File: config.mk
export PLATFORM = ihp-sg13g2
export DESIGN_NAME = sw_input_port
export DESIGN_NICKNAME = d
export VERILOG_FILES = /design/src/rtl/input_port_pkg.sv /design/src/rtl/bit_sync.sv /design/src/rtl/sw_input_port.sv
export SDC_FILE = /design/constraint.sdc
export NUM_CORES = 1
export LEC_CHECK = 0
export ABC_AREA = 1
export BUFFER_PORTS_ARGS = -buffer_cell sg13g2_buf_4
export CORE_MARGIN = 30
export CORE_UTILIZATION = 45
export CTS_CLUSTER_DIAMETER = 60
export CTS_CLUSTER_SIZE = 5
export DETAILED_ROUTE_END_ITERATION = 8
export PLACE_DENSITY = 0.66
export SKIP_LAST_GASP = 1
export SLEW_MARGIN = 10
export SYNTH_ARGS = -nofsm -noshare
export SYNTH_HDL_FRONTEND = slang
export SYNTH_SLANG_ARGS = --single-unit
File: constraint.sdc
create_clock -name clk -period 2.14 [get_ports clk]
set_clock_uncertainty 0.1 [all_clocks]
set_input_delay 0.214 -clock clk [delete_from_list [all_inputs] [get_ports clk]]
set_output_delay 0.214 -clock clk [all_outputs]
set_load 0.05 [all_outputs]
File: src/rtl/input_port_pkg.sv
// Shared types and defaults for the switch/button input port.
// Holds the debounce FSM state type and the default tuning constants.
package input_port_pkg;

   typedef enum logic [1:0] {
      IDLE,
      PRESS_WAIT,
      PRESSED,
      RELEASE_WAIT
   } btn_state_t;

   // 10 ms of stable level at 100 MHz.
   localparam int DEBOUNCE_CYCLES_DEF = 1_000_000;
   localparam int SYNC_STAGES_DEF     = 2;
   localparam int BITS_DEF            = 8;

endpackage

File: src/rtl/bit_sync.sv
// Multi-flop synchroniser for asynchronous board inputs.
// Ports: clk, rst (async, active high), d (raw), q (synchronised).
module bit_sync #(
   parameter int WIDTH = 1,
   parameter int DEPTH = 2
) (
   input  logic             clk,
   input  logic             rst,
   input  logic [WIDTH-1:0] d,
   output logic [WIDTH-1:0] q
);

   // Fewer than two flops gives no metastability margin.
   localparam int D = (DEPTH < 2) ? 2 : DEPTH;

   logic [WIDTH-1:0] stg [D];

   always_ff @(posedge clk or posedge rst) begin
      if (rst) begin
         for (int i = 0; i < D; i++) begin
            stg[i] <= '0;
         end
      end else begin
         stg[0] <= d;
         for (int i = 1; i < D; i++) begin
            stg[i] <= stg[i-1];
         end
      end
   end

   assign q = stg[D-1];

endmodule

File: src/rtl/sw_input_port.sv
// Switch-word input port: sync, debounce button, capture on press.
// Ports: clk, rst, sw, btn, rd_en -> data_out, valid, overrun, btn_level.
module sw_input_port
   import input_port_pkg::*;
#(
   parameter int bits            = BITS_DEF,
   parameter int DEBOUNCE_CYCLES = DEBOUNCE_CYCLES_DEF,
   parameter int SYNC_STAGES     = SYNC_STAGES_DEF
) (
   input  logic            clk,
   input  logic            rst,
   input  logic [bits-1:0] sw,
   input  logic            btn,
   input  logic            rd_en,
   output logic [bits-1:0] data_out,
   output logic            valid,
   output logic            overrun,
   output logic            btn_level
);

   localparam int CW = $clog2(DEBOUNCE_CYCLES) + 1;
   localparam logic [CW-1:0] CNT_LAST = CW'(DEBOUNCE_CYCLES - 1);

   logic [bits-1:0] sw_s;
   logic            btn_s;

   btn_state_t      state;
   btn_state_t      state_d;
   logic [CW-1:0]   cnt;
   logic [CW-1:0]   cnt_d;
   logic            capture;

   bit_sync #(
      .WIDTH (bits),
      .DEPTH (SYNC_STAGES)
   ) u_sw_sync (
      .clk (clk),
      .rst (rst),
      .d   (sw),
      .q   (sw_s)
   );

   bit_sync #(
      .WIDTH (1),
      .DEPTH (SYNC_STAGES)
   ) u_btn_sync (
      .clk (clk),
      .rst (rst),
      .d   (btn),
      .q   (btn_s)
   );

   always_ff @(posedge clk or posedge rst) begin
      if (rst) begin
         state <= IDLE;
         cnt   <= '0;
      end else begin
         state <= state_d;
         cnt   <= cnt_d;
      end
   end

   // cnt is cleared on every wait-state entry, so it never wraps.
   always_comb begin
      state_d = state;
      cnt_d   = cnt;
      capture = 1'b0;
      unique case (state)
         IDLE: begin
            if (btn_s) begin
               state_d = PRESS_WAIT;
               cnt_d   = '0;
            end
         end
         PRESS_WAIT: begin
            if (!btn_s) begin
               state_d = IDLE;
            end else if (cnt == CNT_LAST) begin
               state_d = PRESSED;
               capture = 1'b1;
            end else begin
               cnt_d = cnt + 1'b1;
            end
         end
         PRESSED: begin
            if (!btn_s) begin
               state_d = RELEASE_WAIT;
               cnt_d   = '0;
            end
         end
         RELEASE_WAIT: begin
            if (btn_s) begin
               state_d = PRESSED;
            end else if (cnt == CNT_LAST) begin
               state_d = IDLE;
            end else begin
               cnt_d = cnt + 1'b1;
            end
         end
         default: begin
            state_d = IDLE;
         end
      endcase
   end

   // The level is high from the capture edge until release settles.
   assign btn_level = (state == PRESSED) ||
                      (state == RELEASE_WAIT);

   // A read in the capture cycle consumes the old word, so the
   // new one does not count as an overrun.
   always_ff @(posedge clk or posedge rst) begin
      if (rst) begin
         data_out <= '0;
         valid    <= 1'b0;
         overrun  <= 1'b0;
      end else if (capture) begin
         data_out <= sw_s;
         valid    <= 1'b1;
         overrun  <= rd_en ? 1'b0 : (overrun | valid);
      end else if (rd_en && valid) begin
         valid    <= 1'b0;
         overrun  <= 1'b0;
      end
   end

endmodule

### Word level (Yosys, flattened, before mapping)

Cells that the tools add are included.
W data, S select, Z words.

* register bits after elaboration: 51
* logic and storage cells: 47

* $add $sub $neg: 1
* equal/unequal tests: 10
* multiplexer cells: 20
* bitwise operators: 1
* reductions and logical operators: 6

Operator list (number)
* $mux W21: 5
* $pmux W21 S4: 1
* $add A21 B1 Y21 const B: 1
* $eq A21 B20 Y1 const B: 1
* $mux W2: 6
* $pmux W2 S4: 1
* $reduce_and A4 Y1: 2
* $mux W1: 7
* $eq A2 B2 Y1 const B: 2
* $ne A2 B1 Y1 const B: 2
* $ne A2 B2 Y1 const B: 2
* $ne A3 B2 Y1 const B: 1
* $ne A3 B3 Y1 const B: 1
* $eq A2 B1 Y1 const B: 1
* $logic_not A2 Y1: 1
* $reduce_bool A2 Y1: 1
* $logic_and A1 B1 Y1: 1
* $logic_or A1 B1 Y1: 1
* $or A1 B1 Y1: 1

### Logic depth before layout (Yosys ltp)

Gate-level depths: netlist of run 1.

* depth after elaboration: 5
* gate-level depth with buffers: 15
* gate-level depth less buffers: 15

### Hierarchy

A second synthesis of run 1 with hierarchy kept.

* cell total of the unflattened synthesis: 212
* area, all modules: 3893.7 µm²

By module, submodules not included
* sw_input_port: instances 1, cells an instance 184, area each 2939.3 µm², seq. area each 1616.6 µm²
* bit_sync at u_sw_sync: instances 1, cells an instance 25, area each 849.1 µm², seq. area each 783.8 µm²
* bit_sync at u_btn_sync: instances 1, cells an instance 3, area each 105.2 µm², seq. area each 98.0 µm²

### Worst setup path after synthesis of run 1

No wires, ideal clock.

* kind: reg2reg
* from: reg cnt[1]
* to: reg cnt[19]
* setup time: 120 ps
* arrival: 1411 ps
* setup slack: 509 ps
* stages on the path, launching flop included: 12
* buffers on the path: 0
* path through: dfrbpq_1 > nand2_2 > nor2_2 > nand4_1 > nor3_2 > nand4_1 > nor3_2 > nand3_1 > nor2_2 > nand2_1 > nand2_1 > nor2b_1

* longest elaborated chain between the ends: 4
* elaborated cells on any way between the ends: 6
* those cells by class: add/sub: 1; eq/ne: 1; mux: 4

RTL lines
* start, declared: RTL line sw_input_port.sv:29 `logic [CW-1:0] cnt;`
* start signal, assigned: RTL line sw_input_port.sv:59 `cnt <= cnt_d;`
* $add A21 B1 Y21 or $eq A21 B20 Y1 (tied branches)
* $mux W21 (*): RTL line sw_input_port.sv:78, sw_input_port.sv:94
* $mux W21, on equally long branches: RTL line sw_input_port.sv:92, sw_input_port.sv:76
* $pmux W21 S4 (*): RTL line sw_input_port.sv:68 `unique case (state)`

Mark *: on every way between the ends. The rest lies on a longest branch, timed or not. The select of a mux whose other input is x is not followed.
A chain may end at the register's enable or synchronous reset.

### Worst setup path after layout of run 1

Same ends and word-level chain as after synthesis.

==> results of run 1 <==
[per-layer routing]
layer,vias up,share of wire [%],global-route usage [%]
Metal5,-,0,0
Metal4,0,0.66,0
Metal3,10,39,5.02
Metal2,610,60,9.59
Metal1,802,-,-
[flip-flops by register name, indices dropped and copies added (netlist names)]
register,count
cnt,21
data_out,8
u_sw_sync.stg,8
state,2
u_btn_sync.stg,1
u_sw_sync.q,8
overrun,1
u_btn_sync.q,1
valid,1
[worst max path at each step]
| stage | startpoint | end | depth (start not counted) |
|---|---|---|---|
| after floorplan | cnt[1] | cnt[19] | 11 |
| after global placement | cnt[1] | cnt[19] | 11 |
| after detailed placement | cnt[1] | cnt[19] | 11 |
| after CTS | cnt[1] | cnt[19] | 11 |
| after global routing | cnt[1] | cnt[19] | 11 |
| final | cnt[1] | cnt[19] | 11 |
[logic make-up after synthesis]
| group | after synthesis | share of synthesized area, % |
|---|---|---|
| and+or+nand+nor | 79 | 17.9 |
| DFF | 51 | 65.9 |
| buffers and inverters | 35 | 5.22 |
| muxes | 8 | 3.83 |
| AOI/OAI and AO/OA | 28 | 6.75 |
| xor gates and xnor gates | 1 | 0.383 |
[cells in the final DEF, fill, tap and decap left out, drive strengths merged]
cell type    synthesis  routed
a21oi               13      13
a22oi                1       1
buf                  3      43
dfrbpq              51      51
dlygate4sd3          0       9
inv                 32      37
mux2                 8       8
nand2               26      26
nand2b               1       1
nand3               13      13
nand3b               2       2
nand4                8       8
nor2                22      22
nor2b                3       3
nor3                 4       4
o21ai               14      14
xnor2                1       1
[through the flow]
stage	cells	worst slack [ps]	instance area, sq um	utilization (%)	total power (W)
after floorplan	202	509	3790	-	0.00137
after global placement	233	354	4170	50.5	0.00140
after detailed placement	233	306	4170	50.5	0.00140
after CTS	256	279	4480	54.1	0.00177
after global routing	256	77.4	4480	54.1	0.00181
final	256	250	4480	54.1	0.00176
[what timing repair did]
action | 4_1_cts | 5_1_grt
setup buffers | 0 | 0
hold endpoints to repair | 9 | 0
hold buffers | 9 | 0
[power by group]
part           internal [W]  switching [W]
registers           0.00131      0.0000122
clock network      0.000162       0.000202
logic             0.0000316      0.0000376
[cell type report]
type	instances	area [sq um]	area share (%)
clock buffer	9	131	2.92
clock inverter	5	27.2	0.608
sequential	51	2500	55.8
inverter	32	174	3.89
multi-input combinational	116	1100	24.5
timing repair buffer	43	553	12.4
==> flow_metrics.py, run 1 <==
metrics = {
    "critical_path": {
        "worstPathMaxFanout": 5,
        "r2r_slack_ps": 250,
        "start_kind": "register",
        "cp_slowest_cell": "nand4_1",
        "cp_num_buf_inv": 0,
        "path_cells": "nand2_2 -> nor2_2 -> nand4_1 -> nor3_2 -> nand4_1 -> nor3_2 -> nand3_1 -> nor2_2 -> nand2_1 -> nand2_1 -> nor2b_1",
        "crit_family": "simple AND/OR/NAND/NOR gates",
        "endpoint_kind": "register",
        "r2r_start": "cnt[1]",
        "reg2regPathDepth": 11,
        "regToRegEndpoint": "cnt[19]",
        "path_class": "register to register",
        "cp_data_required_time_ps": 2150,
        "worst_ep_arrival_time_ps": 1900,
        "max_stage_delay_ps": 240,
    },
    "sta": {
        "drv_slew": 0,
        "hold_violations": 0,
        "worst_pin_slew_ps": 342,
        "rsz0062_at_grt": "no",
        "setup_viol_count_final": 0,
        "drv_fanout": 0,
        "min_period_ps": 1890,
        "fmax_mhz": 529,
        "maxSlewHeadroom_pct": 86.4,
        "whs_ps": 34.3,
        "setup_tns_ps": 0,
        "min_period_over_period_pct": 88.3,
    },
    "pwr": {
        "peakVddDrop_uv": 3190,
        "p_leak_nw": 261,
        "power_density_mw_per_mm2": 392,
    },
    "route": {
        "firstDrtPassIters": 4,
        "antenna_left": 0,
        "wl_metal3_um": 2140,
        "drt-vias-per-instance": 5.55,
        "wirelength_metal2_um": 3310,
        "drt-initial-drc-count": 55,
        "routedWlPerCell_um": 21.4,
        "vias": 1422,
        "wl_metal4_um": 36,
        "routed_wl_um": 5490,
        "drcViolationCount": 0,
    },
    "global_routing": {
        "grt_pass1_wl_um": 9100,
        "grt_max_degree": 9,
        "grt_usage_pct": 3.52,
        "antenna_found_initial": 0,
        "grt_pass1_vias": 1507,
        "overflow": 0,
    },
    "logic_synthesis": {
        "ys_ff_latch": 51,
        "yosysMostFrequentCell": "dfrbpq_1",
        "yosysWarnings": 1,
        "synth_area_per_cell_sq_um": 18.8,
        "ys.flop_type": "dfrbpq_1",
        "synthTopCellsByArea": "dfrbpq_1 66%, inv_1 4.6%, nand2_1 4.6%, mux2_1 3.8%, nor2_1 3.8%",
        "netlist.area_leader.share_pct": 65.9,
        "netlist_area_sq_mm": 0.00379,
        "syn_inst": 202,
        "syn_nets": 214,
        "yosysUniqueCellTypes": 20,
        "synth_top_cell_by_area": "dfrbpq_1",
        "synthTopCellsByCount": "51 x dfrbpq_1, 32 x inv_1, 24 x nand2_1, 20 x nor2_1, 14 x o21ai_1",
        "seq_area_frac_synth_pct": 65.9,
    },
    "cells_and_area": {
        "fillers": 455,
        "final_nets": 265,
        "drive_gt1_share_pct": 14.5,
        "area_growth_pct": 18.1,
        "antennaDiodeCount": 0,
    },
    "clock_network": {
        "ctsResizeCount": 0,
        "cts_made_buffers": 9,
        "clock_latency_ps": 230,
        "numClockSinks": 51,
        "cts_root_buf": "buf_4",
        "clock_path_buffers": 2,
        "cts_tree": "built",
        "cts.reportedPaths.clkPinSlew_ps": 50,
        "cts_max_level": 3,
    },
    "placement": {
        "dpl.hpwl_um": 4040,
        "gp_congestion": 0.489,
        "io_buffers": 22,
    },
    "run_status": {
        "outcome": "finished, final reports clean",
    },
    "job": {
        "drv_cap": 0,
    },
    "min_path": {
        "holdPathEnd": "valid",
        "min_delay_path_depth": 2,
        "hp-start": "rd_en",
        "hold_class": "input pin to register",
    },
    "die": {
        "start_util_pct": 45.8,
        "core_area_sq_mm": 0.00827,
        "n_tap_cell": 0,
        "die_x_um": 152,
        "fp.dieH_um": 152,
        "die_area_sq_mm": 0.0230,
        "num_rows": 24,
        "ioPinCount": 23,
    },
}
Power figures use the tool's default switching activity.
==> run 2, diff against run 1 <==
--- a/config.mk
+++ b/config.mk
@@ -13,8 +13,9 @@
 export CTS_CLUSTER_SIZE = 5
 export DETAILED_ROUTE_END_ITERATION = 8
 export PLACE_DENSITY = 0.66
+export RECOVER_POWER = 100
 export SKIP_LAST_GASP = 1
-export SLEW_MARGIN = 10
+export SLEW_MARGIN = 20
 export SYNTH_ARGS = -nofsm -noshare
 export SYNTH_HDL_FRONTEND = slang
 export SYNTH_SLANG_ARGS = --single-unit
==> run 2 against run 1 <==
Compared with the run above: final cell count unchanged; core utilization down 1.0 points; die area unchanged; critical path depth unchanged; combinational power down 5.3%; worst setup slack worse by 20 ps; critical path type unchanged; highest routed layer unchanged.
==> flow_metrics.py, run 2 (synthesis results as in run 1) <==
metrics = {
    "die": {
        "die_x_um": 152,
        "start_util_pct": 45.8,
        "fp.dieH_um": 152,
        "num_rows": 24,
        "die_area_sq_mm": 0.0230,
        "n_tap_cell": 0,
        "core_area_sq_mm": 0.00827,
        "ioPinCount": 23,
    },
    "pwr": {
        "power_density_mw_per_mm2": 398,
        "switchingPower_w": 0.000250,
        "intPower_w": 0.00150,
        "combPwrFrac_pct": 3.7,
        "clkPwrFrac_pct": 20.8,
        "peakVddDrop_uv": 3180,
        "swShare_pct": 14.3,
        "p_leak_nw": 262,
        "p_seq_share_pct": 75.4,
    },
    "route": {
        "drt-initial-drc-count": 73,
        "firstDrtPassIters": 4,
        "routed_wl_um": 5500,
        "routedWlPerCell_um": 21.5,
        "drcViolationCount": 0,
        "drt-vias-per-instance": 5.58,
        "antenna_left": 0,
        "vias": 1428,
    },
    "critical_path": {
        "worstPathMaxFanout": 5,
        "start_kind": "register",
        "path_class": "register to register",
        "cp_data_required_time_ps": 2150,
        "endpoint_kind": "register",
        "worst_ep_arrival_time_ps": 1920,
    },
    "job": {
        "drv_cap": 0,
    },
    "global_routing": {
        "overflow": 0,
        "grt_pass1_vias": 1507,
        "grt_usage_pct": 3.52,
        "grt_max_degree": 9,
        "antenna_found_initial": 0,
        "grt_pass1_wl_um": 9100,
    },
    "cells_and_area": {
        "final_nets": 265,
        "fillers": 458,
        "drive_gt1_share_pct": 5.86,
        "layout_common_cells": "51 x dfrbpq_1, 37 x inv_1, 25 x nand2_1",
        "layout_commonest_cell": "dfrbpq_1",
        "largest-register": "cnt",
        "largest_reg_flops": 21,
        "antennaDiodeCount": 0,
        "area_growth_pct": 15.9,
    },
    "sta": {
        "drv_slew": 0,
        "min_period_ps": 1910,
        "rsz0062_at_grt": "no",
        "drv_fanout": 0,
        "min_period_over_period_pct": 89.3,
        "fmax_mhz": 523,
        "setup_viol_count_final": 0,
        "hold_violations": 0,
        "maxSlewHeadroom_pct": 85.9,
        "setup_tns_ps": 0,
        "whs_ps": 34.8,
        "worst_pin_slew_ps": 353,
    },
    "run_status": {
        "outcome": "finished, final reports clean",
    },
    "clock_network": {
        "cts_tree": "built",
        "clock_latency_ps": 230,
        "numClockSinks": 51,
        "cts_max_level": 3,
        "cts_setup_buffers": 0,
        "cts_root_buf": "buf_4",
        "clock_path_buffers": 2,
        "cts_made_buffers": 9,
        "cts.reportedPaths.clkPinSlew_ps": 50,
    },
    "placement": {
        "io_buffers": 22,
        "dpl.hpwl_um": 4040,
        "gp_congestion": 0.489,
    },
    "min_path": {
        "hold_class": "input pin to register",
    },
}
==> run 2: cell count changes in the layout (fill, tap and decap cells not counted) <==
| cell | previous run | this run |
|---|---|---|
| dlygate4sd2_1 | 0 | 10 |
| buf_4 | 31 | 10 |
| nand2_2 | 2 | 1 |
| buf_1 | 12 | 23 |
| nand2_1 | 24 | 25 |
==> run 2: power by group through the flow <==
stage,combinational [W],clock (W),sequential (W)
finish,0.0000655,0.000365,0.00132
global route,0.0000730,0.000407,0.00132
CTS,0.0000701,0.000380,0.00132
global placement,0.0000585,0,0.00134
floorplan,0.0000320,0,0.00134
detailed placement,0.0000597,0,0.00134
==> run 2: layer usage <==
metal,global-route usage [%],part of all wire (%),wire [um]
Metal5,0,0,0
Metal4,0,0.93,51
Metal3,5.02,39,2160
Metal2,9.59,60,3280
==> run 2: repair_timing <==
action                    CTS  global route
gates resized for setup     0             0
hold endpoints to repair    9             0
hold buffers                9             0
==> run 2: through the flow <==
| stage | total power (W) | instance area (sq um) | std cells | utilization [%] | setup slack [ps] |
|---|---|---|---|---|---|
| final | 0.00175 | 4400 | 256 | 53.1 | 230 |
| after floorplan | 0.00137 | 3790 | 202 | - | 509 |
| after global routing | 0.00180 | 4400 | 256 | 53.1 | 63.1 |
| after global placement | 0.00140 | 4170 | 233 | 50.5 | 354 |
| after CTS | 0.00177 | 4480 | 256 | 54.1 | 279 |
| after detailed placement | 0.00140 | 4170 | 233 | 50.5 | 306 |
==> run 2: critical path, cell delays in order (launching register included) <==
cell and delay, ps:
dfrbpq_1 210, nand2_1 90, nor2_2 90, nand4_1 180, nor3_2 160, nand4_1 240, nor3_2 170, nand3_1 240
nor2_2 110, nand2_1 70, nand2_1 40, nor2b_1 80
==> run 2: final cells by class <==
type                       count  area (sq um)  area share [%]
timing repair buffer          43           474            10.8
clock inverter                 5          27.2           0.619
sequential                    51          2500            56.8
inverter                      32           174            3.96
multi-input combinational    116          1090            24.8
clock buffer                   9           131            2.97
==> run 2: worst paths after layout <==
path                                   start        endpoint  slack, ps  cells after the start
min in group asynchronous                rst  u_sw_sync.q[6]        330                      2
min reg2reg                u_sw_sync.stg[14]  u_sw_sync.q[6]         90                      0
max                                   cnt[1]         cnt[19]        230                     11
max in group asynchronous                rst         cnt[18]       1060                      4
max reg2reg                           cnt[1]         cnt[19]        230                     11
min                                    rd_en           valid         30                      2
==> run 3, diff against run 2 <==
--- a/config.mk
+++ b/config.mk
@@ -8,11 +8,10 @@
 export ABC_AREA = 1
 export BUFFER_PORTS_ARGS = -buffer_cell sg13g2_buf_4
 export CORE_MARGIN = 30
-export CORE_UTILIZATION = 45
+export CORE_UTILIZATION = 40
 export CTS_CLUSTER_DIAMETER = 60
 export CTS_CLUSTER_SIZE = 5
 export DETAILED_ROUTE_END_ITERATION = 8
-export PLACE_DENSITY = 0.66
 export RECOVER_POWER = 100
 export SKIP_LAST_GASP = 1
 export SLEW_MARGIN = 20
==> run 3 against run 2 <==
Compared with the run above: register-to-register slack improved by 20 ps; clock power about the same; non-clock buffer count unchanged; worst setup slack improved by 21 ps; global-route usage decreased by 0.21 points; count of clock-buffer cells in the layout unchanged; cell area unchanged; combinational power decreased by 0.6%; routed wire length increased by 1.9%; first-iteration DRC count decreased by 42%; sequential share of layout area unchanged; largest power group unchanged.
==> flow_metrics.py, run 3 (synthesis results as in run 1) <==
metrics = {
    "sta": {
        "rsz0062_at_grt": "no",
        "hold_violations": 0,
        "setup_viol_count_final": 0,
        "fmax_mhz": 529,
        "min_period_ps": 1890,
        "drv_fanout": 0,
        "maxSlewHeadroom_pct": 90.6,
        "min_period_over_period_pct": 88.3,
        "drv_slew": 0,
        "setup_tns_ps": 0,
        "worst_pin_slew_ps": 234,
        "whs_ps": 27.2,
    },
    "pwr": {
        "swShare_pct": 14.2,
        "p_seq_share_pct": 75.5,
        "total_power_w": 0.00175,
        "power_density_mw_per_mm2": 398,
        "switchingPower_w": 0.000247,
        "peakVddDrop_uv": 2150,
        "p_leak_nw": 315,
        "clkPwrFrac_pct": 20.7,
        "combPwrFrac_pct": 3.7,
        "intPower_w": 0.00150,
    },
    "global_routing": {
        "antenna_found_initial": 0,
        "grt_busiest_layer": "Metal2",
        "grt.metal2_usage_pct": 8.77,
        "grt_pass1_vias": 1432,
        "overflow": 0,
        "grt_max_degree": 9,
        "grt_usage_pct": 3.31,
        "grt_use_metal4_pct": 0,
        "grt_pass1_wl_um": 8830,
        "use_metal3_pct": 4.91,
    },
    "route": {
        "firstDrtPassIters": 4,
        "wl_metal3_um": 2330,
        "wl_metal4_um": 33,
        "antenna_left": 0,
        "drt-initial-drc-count": 42,
        "drt-vias-per-instance": 5.66,
        "drcViolationCount": 0,
        "routed_wl_um": 5600,
        "vias": 1448,
        "routedWlPerCell_um": 21.9,
        "wirelength_metal2_um": 3230,
    },
    "clock_network": {
        "cts_root_buf": "buf_4",
        "cts_setup_buffers": 0,
        "cts_tree": "built",
        "cts_max_level": 3,
        "hold_buffers": 9,
        "cts_made_buffers": 9,
        "numClockSinks": 51,
        "clock_latency_ps": 230,
        "clock_path_buffers": 2,
        "ctsResizeCount": 0,
        "cts.reportedPaths.clkPinSlew_ps": 50,
    },
    "job": {
        "drv_cap": 0,
    },
    "min_path": {
        "hold_class": "input pin to register",
        "holdPathEnd": "valid",
        "min_delay_path_depth": 2,
        "hp-start": "rd_en",
    },
    "critical_path": {
        "r2r_slack_ps": 250,
        "r2r_start": "cnt[1]",
        "endpoint_kind": "register",
        "worstPathMaxFanout": 5,
        "cp_data_required_time_ps": 2160,
        "cp_slowest_cell": "nand3_1",
        "reg2regPathDepth": 11,
        "path_cells": "nand2_1 -> nor2_2 -> nand4_1 -> nor3_2 -> nand4_1 -> nor3_2 -> nand3_1 -> nor2_2 -> nand2_1 -> nand2_1 -> nor2b_1",
        "crit_family": "simple AND/OR/NAND/NOR gates",
        "cp_num_buf_inv": 0,
        "regToRegEndpoint": "cnt[19]",
        "max_stage_delay_ps": 240,
        "critical_path.most_common_cell": "nand2_1",
        "start_kind": "register",
        "path_class": "register to register",
        "worst_ep_arrival_time_ps": 1910,
    },
    "die": {
        "die_area_sq_mm": 0.0248,
        "n_tap_cell": 0,
        "start_util_pct": 41.4,
        "num_rows": 25,
        "die_x_um": 157,
        "ioPinCount": 23,
        "core_area_sq_mm": 0.00916,
        "fp.dieH_um": 157,
    },
    "cells_and_area": {
        "layout_commonest_cell": "dfrbpq_1",
        "seq_area_sq_mm": 0.00250,
        "layout_common_cells": "51 x dfrbpq_1, 37 x inv_1, 25 x nand2_1",
        "drive_gt1_share_pct": 5.86,
        "post-route-cell-area_sq_mm": 0.00440,
        "final_nets": 265,
        "largest-register": "cnt",
        "area_growth_pct": 15.9,
        "antennaDiodeCount": 0,
        "multi_input_area_sq_mm": 0.00109,
        "fillers": 530,
        "largest_reg_flops": 21,
    },
    "placement": {
        "placed_area_sq_mm": 0.00417,
        "io_buffers": 22,
        "dpl.hpwl_um": 4160,
        "gp_congestion": 0.473,
    },
    "run_status": {
        "outcome": "finished, final reports clean",
    },
}
==> run 3: cell counts in the layout (fill, tap and decap cells not counted) <==
Identical to the previous run, type by type.
==> run 3: final cells by class <==
| cell class | count | area share (%) |
|---|---|---|
| timing repair buffer | 43 | 10.8 |
| clock buffer | 9 | 2.97 |
| multi-input combinational | 116 | 24.8 |
| clock inverter | 5 | 0.619 |
| sequential | 51 | 56.8 |
| inverter | 32 | 3.96 |
==> run 3: worst max path at each step <==
stage,startpoint,endpoint,slack (ps),cells after the start
2_1_floorplan,cnt[1],cnt[19],510,11
3_3_place_gp,cnt[1],cnt[19],380,11
3_5_place_dp,cnt[1],cnt[19],300,11
4_1_cts,cnt[1],cnt[19],290,11
5_1_grt,cnt[1],cnt[19],40,11
6_report,cnt[1],cnt[19],250,11
==> run 3: worst reg2reg max path: cells and delay by family, from the launching register on <==
family / cells / stage delay, ps
flip-flops: 1 / 210
AND/OR/NAND/NOR: 11 / 1460
==> run 3: power by group through the flow <==
stage          logic [W]  registers (W)  clock network, W
6_report       0.0000651        0.00132          0.000363
2_1_floorplan  0.0000320        0.00134                 0
3_5_place_dp   0.0000591        0.00134                 0
4_1_cts        0.0000696        0.00132          0.000377
3_3_place_gp   0.0000588        0.00134                 0
5_1_grt        0.0000728        0.00132          0.000412
==> run 3: metal layers <==
| metal | share of wire (%) | up-vias |
|---|---|---|
| Metal5 | 0 | - |
| Metal1 | - | 806 |
| Metal3 | 42 | 10 |
| Metal4 | 0.59 | 0 |
| Metal2 | 58 | 632 |
==> run 3: through the flow <==
step	worst slack, ps	cells	util [%]
6_report	251	256	48.0
5_1_grt	37.0	256	48.0
4_1_cts	285	256	48.9
3_5_place_dp	297	233	45.6
3_3_place_gp	379	233	45.6
2_1_floorplan	509	202	-
